### src/rtl/balance_pid_if.sv
// Control-loop handshake between the inertial front end and the balance PID.
// The master drives the pitch samples and enables; the slave returns the control word.
interface balance_pid_if;
    logic               vld;
    logic signed [15:0] ptch;
    logic               pwr_up;
    logic               rider_off;
    logic signed [11:0] PID_cntrl;
    logic               PID_vld;

    modport master (
        output vld,
        output ptch,
        output pwr_up,
        output rider_off,
        input  PID_cntrl,
        input  PID_vld
    );

    modport slave (
        input  vld,
        input  ptch,
        input  pwr_up,
        input  rider_off,
        output PID_cntrl,
        output PID_vld
    );
endinterface

### src/rtl/balance_pid.sv
// Balance-loop PID: saturated pitch error feeds P, I and D terms, a two-stage pipeline
// sums them and applies a soft-start clamp that widens with each accepted sample.
module balance_pid #(
    parameter logic [4:0] P_COEFF = 5'd12,
    parameter logic [5:0] D_COEFF = 6'd20
) (
    input logic         clk,
    input logic         rst,
    balance_pid_if.slave bus
);

    logic signed [15:0] ptch;
    logic               vld;
    logic               pwr_up;
    logic               rider_off;

    assign ptch      = bus.ptch;
    assign vld       = bus.vld;
    assign pwr_up    = bus.pwr_up;
    assign rider_off = bus.rider_off;

    // ------------------------------------------------------------------
    // Error saturation and proportional term
    // ------------------------------------------------------------------
    logic signed [9:0]  err_sat;
    logic signed [14:0] p_term;

    always_comb begin
        err_sat = ptch[9:0];
        if (ptch > 16'sd511) begin
            err_sat = 10'sd511;
        end else if (ptch < -16'sd512) begin
            err_sat = -10'sd512;
        end
    end

    assign p_term = $signed({{5{err_sat[9]}}, err_sat}) * $signed({10'd0, P_COEFF});

    // ------------------------------------------------------------------
    // Integrator with overflow hold
    // ------------------------------------------------------------------
    logic signed [17:0] integ_q, integ_d;
    logic signed [17:0] integ_sum;
    logic               integ_ovf;
    logic signed [11:0] i_term;

    assign integ_sum = integ_q + {{8{err_sat[9]}}, err_sat};
    assign integ_ovf = (integ_q[17] == err_sat[9]) && (integ_sum[17] != integ_q[17]);

    always_comb begin
        integ_d = integ_q;
        if (rider_off || !pwr_up) begin
            integ_d = '0;
        end else if (vld && !integ_ovf) begin
            integ_d = integ_sum;
        end
    end

    // Arithmetic shift by 6 of the post-update value is just its top 12 bits.
    assign i_term = integ_d[17:6];

    // ------------------------------------------------------------------
    // Derivative term
    // ------------------------------------------------------------------
    logic signed [9:0]  prev_err_q, prev_err_d;
    logic signed [10:0] d_raw;
    logic signed [6:0]  d_diff;
    logic signed [12:0] d_term;

    always_comb begin
        prev_err_d = prev_err_q;
        if (!pwr_up) begin
            prev_err_d = '0;
        end else if (vld) begin
            prev_err_d = err_sat;
        end
    end

    assign d_raw = {err_sat[9], err_sat} - {prev_err_q[9], prev_err_q};

    always_comb begin
        d_diff = d_raw[6:0];
        if (d_raw > 11'sd63) begin
            d_diff = 7'sd63;
        end else if (d_raw < -11'sd64) begin
            d_diff = -7'sd64;
        end
    end

    assign d_term = $signed({{6{d_diff[6]}}, d_diff}) * $signed({7'd0, D_COEFF});

    // ------------------------------------------------------------------
    // Soft-start counter
    // ------------------------------------------------------------------
    logic [7:0] ss_cnt_q, ss_cnt_d;

    always_comb begin
        ss_cnt_d = ss_cnt_q;
        if (!pwr_up) begin
            ss_cnt_d = '0;
        end else if (vld && (ss_cnt_q != 8'hff)) begin
            ss_cnt_d = ss_cnt_q + 8'd1;
        end
    end

    always_ff @(posedge clk or posedge rst) begin
        if (rst) begin
            integ_q    <= '0;
            prev_err_q <= '0;
            ss_cnt_q   <= '0;
        end else begin
            integ_q    <= integ_d;
            prev_err_q <= prev_err_d;
            ss_cnt_q   <= ss_cnt_d;
        end
    end

    // ------------------------------------------------------------------
    // Stage 1: capture terms and the pre-increment soft-start count
    // ------------------------------------------------------------------
    logic               s1_vld_q;
    logic signed [14:0] s1_p_q;
    logic signed [11:0] s1_i_q;
    logic signed [12:0] s1_d_q;
    logic [7:0]         s1_ss_q;

    always_ff @(posedge clk or posedge rst) begin
        if (rst) begin
            s1_vld_q <= 1'b0;
            s1_p_q   <= '0;
            s1_i_q   <= '0;
            s1_d_q   <= '0;
            s1_ss_q  <= '0;
        end else begin
            s1_vld_q <= vld;
            if (vld) begin
                s1_p_q  <= p_term;
                s1_i_q  <= i_term;
                s1_d_q  <= d_term;
                // A zero limit forces the output to 0 for samples taken while powered down.
                s1_ss_q <= pwr_up ? ss_cnt_q : 8'd0;
            end
        end
    end

    // ------------------------------------------------------------------
    // Stage 2: sum, saturate, soft-start clamp
    // ------------------------------------------------------------------
    logic signed [15:0] sum16;
    logic signed [11:0] sum_sat;
    logic signed [11:0] lim;
    logic signed [11:0] cntrl_nxt;

    assign sum16 = {s1_p_q[14], s1_p_q} + {{4{s1_i_q[11]}}, s1_i_q}
                 + {{3{s1_d_q[12]}}, s1_d_q};
    assign lim   = $signed({1'b0, s1_ss_q, 3'b000});

    always_comb begin
        sum_sat = sum16[11:0];
        if (sum16 > 16'sd2047) begin
            sum_sat = 12'sd2047;
        end else if (sum16 < -16'sd2048) begin
            sum_sat = -12'sd2048;
        end
    end

    always_comb begin
        cntrl_nxt = sum_sat;
        if (sum_sat > lim) begin
            cntrl_nxt = lim;
        end else if (sum_sat < -lim) begin
            cntrl_nxt = -lim;
        end
    end

    logic signed [11:0] pid_cntrl_q;
    logic               pid_vld_q;

    always_ff @(posedge clk or posedge rst) begin
        if (rst) begin
            pid_cntrl_q <= '0;
            pid_vld_q   <= 1'b0;
        end else begin
            pid_vld_q <= s1_vld_q;
            if (s1_vld_q) begin
                pid_cntrl_q <= cntrl_nxt;
            end
        end
    end

    assign bus.PID_cntrl = pid_cntrl_q;
    assign bus.PID_vld   = pid_vld_q;

endmodule

### src/flat_wrapper.sv
// flat-port wrapper written by rule: the top's interface ports become plain ports
module balance_pid_flat 
#(
    parameter logic [4:0] P_COEFF = 5'd12,
    parameter logic [5:0] D_COEFF = 6'd20
)
  (clk, rst, bus_vld, bus_ptch, bus_pwr_up, bus_rider_off, bus_PID_cntrl, bus_PID_vld);
  balance_pid_if bus_i ();
  input logic clk;
  input logic rst;
  input wire logic [$bits(bus_i.vld)-1:0] bus_vld;
  input wire logic [$bits(bus_i.ptch)-1:0] bus_ptch;
  input wire logic [$bits(bus_i.pwr_up)-1:0] bus_pwr_up;
  input wire logic [$bits(bus_i.rider_off)-1:0] bus_rider_off;
  output wire logic [$bits(bus_i.PID_cntrl)-1:0] bus_PID_cntrl;
  output wire logic [$bits(bus_i.PID_vld)-1:0] bus_PID_vld;
  assign bus_i.vld = bus_vld;
  assign bus_i.ptch = bus_ptch;
  assign bus_i.pwr_up = bus_pwr_up;
  assign bus_i.rider_off = bus_rider_off;
  assign bus_PID_cntrl = bus_i.PID_cntrl;
  assign bus_PID_vld = bus_i.PID_vld;
  balance_pid #(.P_COEFF(P_COEFF), .D_COEFF(D_COEFF)) u_core (.clk(clk), .rst(rst), .bus(bus_i));
endmodule
### config.mk
export PLATFORM = ihp-sg13g2
export DESIGN_NAME = balance_pid_flat
export DESIGN_NICKNAME = d
export VERILOG_FILES = /design/src/rtl/balance_pid_if.sv /design/src/rtl/balance_pid.sv /design/src/flat_wrapper.sv
export SDC_FILE = /design/constraint.sdc
export NUM_CORES = 1
export LEC_CHECK = 0
export BUFFER_PORTS_ARGS = -buffer_cell sg13g2_buf_2
export CORE_AREA = 20 20 213 197
export CTS_CLUSTER_SIZE = 8
export DETAILED_ROUTE_END_ITERATION = 6
export DIE_AREA = 0 0 233 217
export PLACE_DENSITY_LB_ADDON = 0.3
export SYNTH_ARGS = -nofsm -noshare
export SYNTH_HDL_FRONTEND = slang
export SYNTH_SLANG_ARGS = --single-unit
### constraint.sdc
create_clock -name clk -period 5.95 [get_ports clk]
set_input_delay 0.2975 -clock clk [delete_from_list [all_inputs] [get_ports clk]]
set_output_delay 0.2975 -clock clk [all_outputs]
set_load 0.03 [all_outputs]
After elaboration in Yosys (flattened, before gate mapping)
Cells that the tools add are included.

storage, ports and cells
  bits in registers = 94
  bits in latches = 0
  RAM bits = 0
  ROM bits = 0
  input port bits = 21
  output and inout port bits = 13
  word-level logic and storage cells = 54
  memories kept = 0

cells by class
  $add $sub $neg = 6
  multipliers = 2
  div/mod/pow operators = 0
  $lt $le $gt $ge = 8
  equal/unequal tests = 5
  shift-type cells = 0
  multiplexer cells = 15
  bitwise logic cells = 0
  reduce and logical (&&, ||, !) cells = 7

operators by type and width
  operator               number
  $mux 12                4
  $mux 10                4
  $mux 18                2
  $mux 8                 3
  $add 18x18->18         1
  $add 15x12->16         1
  $add 16x16->16         1
  $gt 16x10->1 const B   1
  $gt 16x12->1 const B   1
  $lt 16x10->1 const B   1
  $lt 16x12->1 const B   1
  $mux 7                 2
  $mul 10x3->13 const B  1
  $gt 12x12->1           1
  $lt 12x12->1           1
  $neg 11->12            1
  $gt 11x7->1 const B    1
  $lt 11x7->1 const B    1
  $mul 7x4->11 const B   1
  $sub 10x10->11         1
  $add 8x1->8 const B    1
  $ne 8x8->1 const B     1
  $logic_and 1x1->1      3
  $logic_not 1->1        2
  6 further kinds        6

Depth between registers and ports, before layout
Gate-level depths: netlist of the first run.

  word-level depth = 10
  depth in mapped cells = 24
  mapped depth without buffers = 16

Least setup slack after synthesis of the first run
No wires, ideal clock.

  path kind = register to register
  from = register u_core.s1_i_q[6]
  to = register u_core.pid_cntrl_q[7] (netlist: u_core.bus.PID_cntrl[7])
  arrival = 2.773 ns
  required time = 5.822 ns
  path slack = 3.050 ns
  stages on the path, launching flop included = 23
  clock period less this slack = 2.900 ns
  cells stage by stage = dfrbpq_1 -> o21ai_1 -> nand4_1 -> a221oi_1 -> buf_4 -> or3_2 -> nand3_1 -> o21ai_1 -> buf_4 -> a221oi_1 -> or4_1 -> buf_4 -> and2_1 -> buf_4 -> buf_16 -> or4_1 -> a221oi_1 -> a21oi_1 -> o21ai_1 -> and2_1 -> buf_2 -> mux2_1 -> o21ai_1

between the ends
  word-level cells in the longest chain between the ends = 8

ends and longest elaborated chain
  element                 line                RTL
  start, declared         balance_pid.sv:123  logic signed [11:0] s1_i_q;
  start signal, assigned  balance_pid.sv:138  s1_i_q <= i_term;
  $add 15x12->16 (*)      balance_pid.sv:154  assign sum16 = {s1_p_q[14], s1_p_q} + {{4{s1_i_q[11]}}, s1_i_q}
  $add 16x16->16 (*)      balance_pid.sv:155  + {{3{s1_d_q[12]}}, s1_d_q};
  $lt 16x12->1            balance_pid.sv:162  end else if (sum16 < -16'sd2048) begin
  $mux 12                 balance_pid.sv:162
  $mux 12 (*)             balance_pid.sv:160  if (sum16 > 16'sd2047) begin
  $lt 12x12->1            balance_pid.sv:171  end else if (sum_sat < -lim) begin
  $mux 12                 balance_pid.sv:171
  $mux 12 (*)             balance_pid.sv:169  if (sum_sat > lim) begin
  end signal, assigned    balance_pid.sv:186  pid_cntrl_q <= cntrl_nxt;
  end, declared           balance_pid.sv:176  logic signed [11:0] pid_cntrl_q;

Every way passes the cells marked *; elsewhere a longest branch is shown, timed or not.
A chain may end at the register's enable or synchronous reset.

Final worst setup path of the first run
Same ends and word-level chain as after synthesis.

==> results of run 1 <==
power groups by stage:
stage	combinational (mW)	clock, mW	sequential, mW
global placement	0.851	0	0.974
global route	0.966	0.629	0.975
detailed placement	0.854	0	0.976
finish	0.864	0.596	0.968
floorplan	0.723	0	0.983
CTS	0.859	0.606	0.968
cells by family (layout without fill, tap and decap cells):
family          count (synthesis)  count (layout)  synth area share
mux                            14              14            0.0171
simple gates                  493             493             0.291
compound gates                300             300             0.208
xor+xnor                       97              97            0.0950
buf+inv                       161             179            0.0841
flops                          92              92             0.304
cells in the final DEF, fill, tap and decap left out, drive strengths merged, types with 14 or more instances in the layout:
master / Yosys / routed
a21o: 33 / 33
a21oi: 87 / 87
a221oi: 33 / 33
a22oi: 31 / 31
and2: 31 / 31
buf: 100 / 114
dfrbpq: 92 / 92
inv: 61 / 65
mux2: 14 / 14
nand2: 118 / 118
nand3: 46 / 46
nand4: 18 / 18
nor2: 132 / 132
nor3: 40 / 40
nor4: 18 / 18
o21ai: 116 / 116
or2: 26 / 26
xnor2: 78 / 78
xor2: 19 / 19
cell type report:
cell class                 instances  area, µm²  share of cell area
timing repair buffer              97        764              0.0495
inverter                          61        332              0.0215
multi-input combinational        904       9070               0.587
sequential                        92       4510               0.292
clock inverter                     4       21.8             0.00141
clock buffer                      17        749              0.0485
routing by layer:
metal / GRT usage / vias to the layer above
Metal1: - / 4094
Metal2: 0.184 / 3588
Metal3: 0.128 / 191
Metal4: 0 / 6
Metal5: 0 / -
flip-flops by register name (all words and copies together), names as in the netlist:
| register | flops |
|---|---|
| u_core.bus.PID_cntrl | 12 |
| u_core.bus.PID_vld | 1 |
| u_core.integ_q | 18 |
| u_core.prev_err_q | 10 |
| u_core.s1_d_q | 10 |
| u_core.s1_i_q | 12 |
| u_core.s1_p_q | 12 |
| u_core.s1_ss_q | 8 |
| u_core.s1_vld_q | 1 |
| u_core.ss_cnt_q | 8 |
worst max-delay path by stage:
stage / start / to / cells after the start
final: u_core.s1_i_q[6]$_DFFE_PP0P_ / u_core.bus.PID_cntrl[7]$_DFFE_PP0P_ / 17
after global routing: u_core.s1_i_q[2]$_DFFE_PP0P_ / u_core.bus.PID_cntrl[0]$_DFFE_PP0P_ / 17
after CTS: u_core.s1_i_q[6]$_DFFE_PP0P_ / u_core.bus.PID_cntrl[7]$_DFFE_PP0P_ / 17
after detailed placement: u_core.s1_i_q[6]$_DFFE_PP0P_ / u_core.bus.PID_cntrl[7]$_DFFE_PP0P_ / 17
after global placement: u_core.s1_i_q[6]$_DFFE_PP0P_ / u_core.bus.PID_cntrl[7]$_DFFE_PP0P_ / 18
after floorplan: u_core.s1_i_q[6]$_DFFE_PP0P_ / u_core.bus.PID_cntrl[7]$_DFFE_PP0P_ / 22
through the flow:
step | cell area [µm²] | power (mW) | util | hold WS [ns] | std cells
after global placement | 14700 | 1.82 | 0.438 | 0.232 | 1154
final | 15400 | 2.43 | 0.461 | 0.141 | 1175
after detailed placement | 14700 | 1.83 | 0.438 | 0.238 | 1154
after floorplan | 14800 | 1.71 | - | 0.191 | 1157
after CTS | 15400 | 2.43 | 0.461 | 0.130 | 1175
after global routing | 15400 | 2.57 | 0.461 | 0.122 | 1175
worst max-delay path: stages (launching register included):
cell and delay, ns:
dfrbpq_1 0.21, o21ai_1 0.19, nand4_1 0.15, a221oi_1 0.29, or3_2 0.20, nand3_1 0.15, o21ai_1 0.37, mux2_1 0.26
a221oi_1 0.32, and2_1 0.24, buf_1 0.18, a22oi_1 0.11, a221oi_1 0.16, a21oi_1 0.10, o21ai_1 0.10, and2_1 0.23
mux2_1 0.20, o21ai_1 0.09
==> run metrics, run 1 <==
status finished, violations left; failing checks max-fanout violations; Metal4 wire length 873 µm; antenna cell count 0; setup slack, reg-to-reg 2.28 ns; Critical Setup Path Class reg2reg; Die Span Y 217 µm; Pleak 1180 nW; Primary FF master, synth dfrbpq_1; Root Driver buf_8; Vias per Instance 6.71; Max FO, Critical Path 8; DRC violations left 0; Die Width 233 µm; Rows 46; switching power 0.770 mW; setup bufs post-CTS 0; Net Sw Frac 0.317; routability cong. 0.482; antenna violations before repair 0; Synth area leader dfrbpq_1; PwrDens 157 nW/µm²; Fmax achieved 0.272 GHz; Ys Warns 1; max layer used Metal5; Comb pwr share 0.356; initial core utilization 0.443; CTS sink cnt 92; #FFs+latches synth 92; wire length on Metal2 14,600 µm; reg2reg start u_core.s1_i_q[6]$_DFFE_PP0P_; Synth top area share 0.304; Tcrit/Tclk final 0.618; HPWL after DPL 23,300 µm; clk_skew 0.00586 ns; Slew headroom 0.794; post-synthesis cell type count 37; final worst slack 2.28 ns; critical path required time 6.12 ns; CTS max path bufs 2; Die Area 50,600 µm²; Synth Instances 1,157; grt ovf 0; WL Metal3 13,400 µm; 1st-pass router iterations 4; Synth Area per Inst 12.8 µm²; H-tree Lvls 4; Seq pwr share 0.399; Setup WS pre-CTS 2.32 ns; Worst-path clk slew 0.03 ns; share of cells above drive strength 1 0.0519; Least-Margin Pin Slew 0.515 ns; Setup violations, final 0; largest net degree at the start of global routing 17; nets 1,194; Max-Cap Viols 0; I/O Buffers 33; Post-Route Setup TNS 0 ns; most common cell in the netlist nor2_1; worst skew pair latency 0.30 ns; synth cell count leaders nor2_1, nand2_1, o21ai_1; num ports 34; CTS tree built; Worst Setup End Kind flop; DR WL/cell 24.6 µm; first-pass GRT wire length 47,200 µm; internal power 1.66 mW; Hold Path Class in2reg; synthesized area 14,800 µm²; fin crit period 3.67 ns; total wire length 28,900 µm; Final Hold Violating Endpoints 0; CP arrival 3.84 ns; Tap Count 0; syn_nets 1,178; synth top area cells dfrbpq_1, xnor2_1, o21ai_1; Initial DRC Count 361; Min-Delay Path Depth 1; Peak supply drop 7.48 mV; critical path launch point type flop; Final ANT Viol Nets 0; # fillers 2,116; vias 7,879; CTS resizes 0; Slew Limit Fails 0; Tot GR Track Use 0.0766; # hold bufs at CTS 0; terminus of the critical flop-to-flop path u_core.bus.PID_cntrl[7]$_DFFE_PP0P_; vias in the first global route 7,788; CORE AREA 33,500 µm²; max-fanout violation count 1; Seq/Total Area, Yosys 0.304; Hold Crit Endpoint u_core.s1_vld_q$_DFF_PP0_; CTS Buf Count 17; area growth from synthesis to layout 4.19%; R2R depth 17; share of power burned in the clock network 0.246; Hold Crit Start bus_vld; unrepaired setup endpoints after global routing false
(Power assumes the default switching activity.)
==> inputs of run 2 (changes only) <==
==> constraint.sdc (replaced) <==
create_clock -name clk -period 3 [get_ports clk]
set_input_delay 0.15 -clock clk [delete_from_list [all_inputs] [get_ports clk]]
set_output_delay 0.15 -clock clk [all_outputs]
set_load 0.03 [all_outputs]
==> run 2 against run 1 <==
Effect of this change:
- the flow still finishes with violations (max-fanout violations)
- first-iteration DRC count rose by 11%
- critical path depth is 2 higher
- sequential share of layout area fell by 1.5 points
- cell count is 8.9% higher
==> run metrics, run 2 (synthesis results as in run 1) <==
Max-Cap Viols 0 (unchanged); Tap Count 0 (unchanged); Hold Crit Endpoint u_core.prev_err_q[0]$_DFFE_PP0P_; total wire length 30,600 µm (+6.1%); CTS tree built; Slew headroom 0.860 (+0.0657); R2R depth 19 (+2); HPWL after DPL 24,100 µm (+3.4%); Post-Layout Cell Count 1,279 (+8.9%); Slew Limit Fails 0 (unchanged); # hold bufs at CTS 0 (unchanged); Fmax achieved 0.337 GHz (+24%); max-fanout violation count 1 (unchanged); initial core utilization 0.443 (unchanged); share of cells above drive strength 1 0.0797 (+0.0278); CP arrival 3.14 ns (-0.70 ns); commonest non-fill, non-tap cell in the layout buf_1; Die Span Y 217 µm (unchanged); grt ovf 0 (unchanged); num ports 34 (unchanged); Die Area 50,600 µm² (unchanged); area growth from synthesis to layout 10.2%; Root Driver buf_8; fin crit period 2.97 ns (-0.703 ns); Most flops, register u_core.integ_q; Setup WS pre-CTS -0.0591 ns (-2.37 ns); Rows 46 (unchanged); 1st-pass router iterations 4 (unchanged); Pleak 1140 nW (-3.5%); Critical Setup Path Class reg2reg; CTS sink cnt 92 (unchanged); internal power 3.49 mW (+110%); I/O Buffers 33 (unchanged); Hold Crit Start bus_pwr_up; Post-DP Area 15,100 µm² (+3.2%); Final Hold Violating Endpoints 0 (unchanged); switching power 1.64 mW (+110%); Tcrit/Tclk final 0.990 (+0.373); DRC violations left 0 (unchanged); clk_skew 0.00437 ns (-0.00148 ns); Least-Margin Pin Slew 0.351 ns (-0.165 ns); DR WL/cell 23.9 µm (-2.5%); H-tree Lvls 4 (unchanged); CORE AREA 33,500 µm² (unchanged); unrepaired setup endpoints after global routing true; setup slack, reg-to-reg 0.03 ns (-2.25 ns); antenna cell count 0 (unchanged); share of power burned in the clock network 0.231 (-0.015); terminus of the critical flop-to-flop path u_core.bus.PID_cntrl[1]$_DFFE_PP0P_; reg2reg start u_core.s1_i_q[10]$_DFFE_PP0P_; Tot GR Track Use 0.0796 (+0.00301); Comb pwr share 0.396 (+0.040); Initial DRC Count 401 (+11%); post-route cell area 16,300 µm² (+5.8%); failing checks max-fanout violations; PwrDens 315 nW/µm² (+100%); first-pass GRT wire length 49,300 µm (+4.6%); final worst slack 0.0288 ns (-2.25 ns); critical path launch point type flop; CTS max path bufs 2 (unchanged); Setup violations, final 0 (unchanged); Min-Delay Path Depth 3 (+2); largest net degree at the start of global routing 17 (unchanged); commonest non-fill, non-tap cells in the layout buf_1, nor2_1, o21ai_1, nand2_1, dfrbpq_1; Hold Path Class in2reg; CTS Buf Count 17 (unchanged); worst skew pair latency 0.30 ns (about the same); Max FO, Critical Path 6 (-2); Die Width 233 µm (unchanged); Vias per Instance 6.53 (-2.6%); Peak supply drop 7.65 mV (+2.3%); antenna violations before repair 0 (unchanged); vias in the first global route 8,233 (+5.7%); status finished, violations left; routability cong. 0.489 (+1.6%); Worst Setup End Kind flop; Worst-path clk slew 0.03 ns (about the same); dpl cells 1,217 (+5.5%); Net Sw Frac 0.320 (+0.00292); nets 1,298 (+8.7%); Final ANT Viol Nets 0 (unchanged); number of flip-flops in the largest register 18 (unchanged); vias 8,357 (+6.1%); critical path required time 3.16 ns (-2.96 ns); Seq pwr share 0.373 (-0.026)
## run 2: worst max path at each step
| stage | from | end | slack (ns) |
|---|---|---|---|
| finish | u_core.s1_i_q[10]$_DFFE_PP0P_ | u_core.bus.PID_cntrl[1]$_DFFE_PP0P_ | 0.03 |
| global placement | u_core.s1_i_q[6]$_DFFE_PP0P_ | u_core.bus.PID_cntrl[2]$_DFFE_PP0P_ | 0.01 |
| detailed placement | u_core.s1_i_q[6]$_DFFE_PP0P_ | u_core.bus.PID_cntrl[4]$_DFFE_PP0P_ | -0.06 |
| global route | u_core.s1_p_q[2]$_DFFE_PP0P_ | u_core.bus.PID_cntrl[1]$_DFFE_PP0P_ | -0.27 |
| floorplan | u_core.s1_i_q[6]$_DFFE_PP0P_ | u_core.bus.PID_cntrl[7]$_DFFE_PP0P_ | 0.1 |
| CTS | u_core.s1_d_q[8]$_DFFE_PP0P_ | u_core.bus.PID_cntrl[4]$_DFFE_PP0P_ | -0.02 |
## run 2: what timing repair did
| item | CTS | global route |
|---|---|---|
| pin swaps | 3 | 49 |
| setup buffers | 4 | 38 |
| gates cloned | 0 | 0 |
| endpoints found under the setup margin | 10 | 15 |
| resized for setup | 1 | 34 |
## run 2: routing by layer
layer | global-route usage | wire [µm] | vias up
Metal2 | 0.189 | 15500 | 3871
Metal3 | 0.135 | 14200 | 186
Metal1 | - | - | 4295
Metal4 | 0 | 869 | 5
Metal5 | 0 | 18 | -
## run 2: metrics by stage
step	hold slack [ns]	setup TNS, ns	util	power, mW
2_1_floorplan	0.182	0	-	3.38
6_report	0.0642	0	0.488	5.14
3_5_place_dp	0.230	-0.205	0.452	3.72
5_1_grt	0.0752	-2.13	0.488	5.41
4_1_cts	0.0546	-0.0472	0.476	4.93
3_3_place_gp	0.222	0	0.452	3.70
## run 2: area by class of cell
cell class / instances / area (µm²)
fill: 2051 / 17100
multi-input combinational: 904 / 9120
sequential: 92 / 4520
timing repair buffer: 201 / 1600
clock buffer: 17 / 749
inverter: 61 / 332
clock inverter: 4 / 21.8
## run 2: critical path, stage by stage (launching register included)
cell	delay (ns)
dfrbpq_2	0.21
xnor2_1	0.10
xnor2_1	0.20
buf_2	0.14
nand2_1	0.05
or3_2	0.19
and3_1	0.11
a221oi_1	0.22
a221oi_1	0.12
or4_1	0.24
and2_2	0.13
buf_8	0.09
or4_1	0.20
a221oi_1	0.14
a21oi_1	0.10
o21ai_1	0.08
buf_2	0.13
nand3_1	0.12
or2_1	0.17
o21ai_1	0.10
## run 2: power groups by stage
stage,clock network [mW],registers [mW],logic (mW)
after floorplan,0,1.95,1.43
after global placement,0,1.93,1.77
after detailed placement,0,1.93,1.79
after CTS,1.20,1.92,1.81
after global routing,1.25,1.93,2.23
final,1.19,1.92,2.04
==> inputs of run 3 (changes only) <==
--- a/config.mk
+++ b/config.mk
@@ -6,10 +6,13 @@
 export NUM_CORES = 1
 export LEC_CHECK = 0
 export BUFFER_PORTS_ARGS = -buffer_cell sg13g2_buf_2
-export CORE_AREA = 20 20 213 197
+export CAP_MARGIN = 20
+export CELL_PAD_IN_SITES_DETAIL_PLACEMENT = 2
+export CELL_PAD_IN_SITES_GLOBAL_PLACEMENT = 2
+export CORE_AREA = 20 20 235 217
 export CTS_CLUSTER_SIZE = 8
 export DETAILED_ROUTE_END_ITERATION = 6
-export DIE_AREA = 0 0 233 217
+export DIE_AREA = 0 0 255 237
 export PLACE_DENSITY_LB_ADDON = 0.3
 export SYNTH_ARGS = -nofsm -noshare
 export SYNTH_HDL_FRONTEND = slang
==> run 3 against run 2 <==
Effect of this change:
- the run ends with max-fanout violations, negative setup slack unresolved
- maximum frequency down 4.4%
- hold slack worse by 0.0060 ns
- global-route usage up 0.61 points
- via count up 0.23%
- utilization down 8.4 points
- power up 4.3%
- count of clock-buffer cells in the layout unchanged
- register-to-register slack worse by 0.14 ns
- sequential power about the same
- critical endpoint unchanged
- largest cell class unchanged
- largest power group unchanged
==> run metrics, run 3 (synthesis results as in run 1) <==
clk_skew 0.00764 ns (+0.00327 ns); Final Util 0.404 (-0.0841); antenna violations before repair 0 (unchanged); CTS max path bufs 2 (unchanged); vias 8,376 (+0.23%); CTS Buf Count 17 (unchanged); Net Sw Frac 0.337 (+0.0167); critical path launch point type flop; Max-Cap Viols 0 (unchanged); Rows 51 (+11%); # hold bufs at CTS 0 (unchanged); Setup violations, final 11 (+11); total wire length 39,000 µm (+27%); H-tree Lvls 4 (unchanged); DRC violations left 0 (unchanged); fin crit period 3.11 ns (+0.138 ns); Seq pwr share 0.357 (-0.016); Worst-path clk slew 0.03 ns (about the same); PwrDens 321 nW/µm² (+2.0%); status finished, violations left; initial core utilization 0.358 (-0.0845); nets 1,333 (+2.7%); post-route cell area 16,700 µm² (+2.3%); grt ovf 0 (unchanged); Tcrit/Tclk final 1.04 (+0.0458); I/O Buffers 33 (unchanged); unrepaired setup endpoints after global routing true; Final Hold Violating Endpoints 0 (unchanged); Die Area 60,400 µm² (+20%); Final ANT Viol Nets 0 (unchanged); Comb pwr share 0.416 (+0.020); routability cong. 0.462 (-5.5%); Worst Setup End Kind flop; Max FO, Critical Path 7 (+1); CORE AREA 41,400 µm² (+24%); max-fanout violation count 1 (unchanged); area growth from synthesis to layout 12.8%; first-pass GRT wire length 61,600 µm (+25%); Slew headroom 0.856 (-0.00408); Tap Count 0 (unchanged); Post-DP Area 15,400 µm² (+1.6%); CTS tree built; Critical Setup Path Class reg2reg; share of power burned in the clock network 0.227 (-0.004); num ports 34 (unchanged); DR WL/cell 29.7 µm (+24%); Die Span Y 237 µm (+9.2%); failing checks max-fanout violations, negative setup slack; number of flip-flops in the largest register 18 (unchanged); commonest non-fill, non-tap cells in the layout buf_1, nor2_1, o21ai_1, nand2_1, dfrbpq_1; Final Total Pwr 5.36 mW (+4.3%); Root Driver buf_8; Slew Limit Fails 0 (unchanged); Pleak 1580 nW (+39%); antenna cell count 0 (unchanged); Most flops, register u_core.integ_q; switching power 1.81 mW (+9.8%); internal power 3.55 mW (+1.8%); CP arrival 3.28 ns (+0.14 ns); share of cells above drive strength 1 0.0890 (+0.00929); critical path required time 3.17 ns (about the same); Setup WS pre-CTS -0.153 ns (-0.0935 ns); Hold Path Class in2reg; vias in the first global route 9,290 (+13%); Vias per Instance 6.37 (-2.4%); final worst slack -0.109 ns (-0.138 ns); Die Width 255 µm (+9.4%); HPWL after DPL 30,900 µm (+28%); CTS sink cnt 92 (unchanged); worst skew pair latency 0.30 ns (about the same); Fmax achieved 0.322 GHz (-4.4%); largest net degree at the start of global routing 17 (unchanged); 1st-pass router iterations 5 (+1); Tot GR Track Use 0.0856 (+0.00606); Initial DRC Count 331 (-17%); commonest non-fill, non-tap cell in the layout buf_1; Peak supply drop 9.93 mV (+30%); Least-Margin Pin Slew 0.361 ns (+0.0102 ns)
-- run 3: cell types whose count changed in the layout (fill, tap and decap cells not counted), sizes merged --
| cell | before | now |
|---|---|---|
| buf | 218 | 253 |
-- run 3: final cells by class --
| type | instances | area [µm²] |
|---|---|---|
| Clock buffer | 17 | 749 |
| Clock inverter | 4 | 21.8 |
| Fill cell | 2909 | 24600 |
| Inverter | 61 | 334 |
| Multi-Input combinational cell | 904 | 9180 |
| Sequential cell | 92 | 4510 |
| Timing Repair Buffer | 236 | 1920 |
-- run 3: worst max-delay path, stage by stage, from the launching register on --
cell      delay [ns]
dfrbpq_1        0.22
a21o_1          0.14
nand4_1         0.16
a221oi_1        0.18
buf_2           0.13
nand2b_1        0.11
a21oi_2         0.09
a221oi_1        0.25
buf_1           0.13
a221oi_1        0.06
or4_1           0.25
and2_2          0.13
buf_8           0.09
o21ai_1         0.13
a22oi_1         0.14
a221oi_1        0.20
a21o_2          0.19
nand3_1         0.13
or2_1           0.16
o21ai_1         0.10
-- run 3: path summary, 6_finish.rpt --
path / end / cells after the start / slack (ns) / from
worst max-delay path: u_core.bus.PID_cntrl[1]$_DFFE_PP0P_ / 19 / -0.11 / u_core.s1_p_q[2]$_DFFE_PP0P_
worst min register to register: u_core.bus.PID_vld$_DFF_PP0_ / 0 / 0.25 / u_core.s1_vld_q$_DFF_PP0_
worst min-delay path: u_core.prev_err_q[0]$_DFFE_PP0P_ / 3 / 0.06 / bus_pwr_up
max in group asynchronous: u_core.s1_d_q[9]$_DFFE_PP0P_ / 5 / 2.03 / rst
min in group asynchronous: u_core.ss_cnt_q[3]$_DFFE_PP0P_ / 2 / 0.21 / rst
worst max register to register: u_core.bus.PID_cntrl[1]$_DFFE_PP0P_ / 19 / -0.11 / u_core.s1_p_q[2]$_DFFE_PP0P_
-- run 3: power by group through the flow --
| stage | clock network (mW) | logic [mW] | registers [mW] |
|---|---|---|---|
| 5_1_grt | 1.28 | 2.46 | 1.93 |
| 4_1_cts | 1.23 | 2.04 | 1.92 |
| 6_report | 1.21 | 2.23 | 1.91 |
| 3_3_place_gp | 0 | 1.89 | 1.93 |
| 2_1_floorplan | 0 | 1.43 | 1.95 |
| 3_5_place_dp | 0 | 1.94 | 1.93 |
-- run 3: stage by stage --
step	hold WS, ns	std cells	TNS, ns
floorplan	0.182	1157	0
CTS	0.0463	1283	-0.000712
global route	0.0504	1314	-3.14
detailed placement	0.247	1246	-1.24
finish	0.0583	1314	-0.892
global placement	0.244	1246	-0.0467
-- run 3: routing by layer --
layer / share of wire / wire [µm] / track usage / vias to the layer above
Metal4: 0.015 / 599 / 0.0000732 / 5
Metal1: - / - / - / 4369
Metal5: 0.0030 / 118 / 0.000910 / -
Metal3: 0.45 / 17700 / 0.141 / 92
Metal2: 0.53 / 20500 / 0.208 / 3910
-- run 3: repair_timing --
item	CTS	global route
setup endpoints to repair	11	17
resized for setup	13	32
setup buffers	16	31
pin swaps	16	39
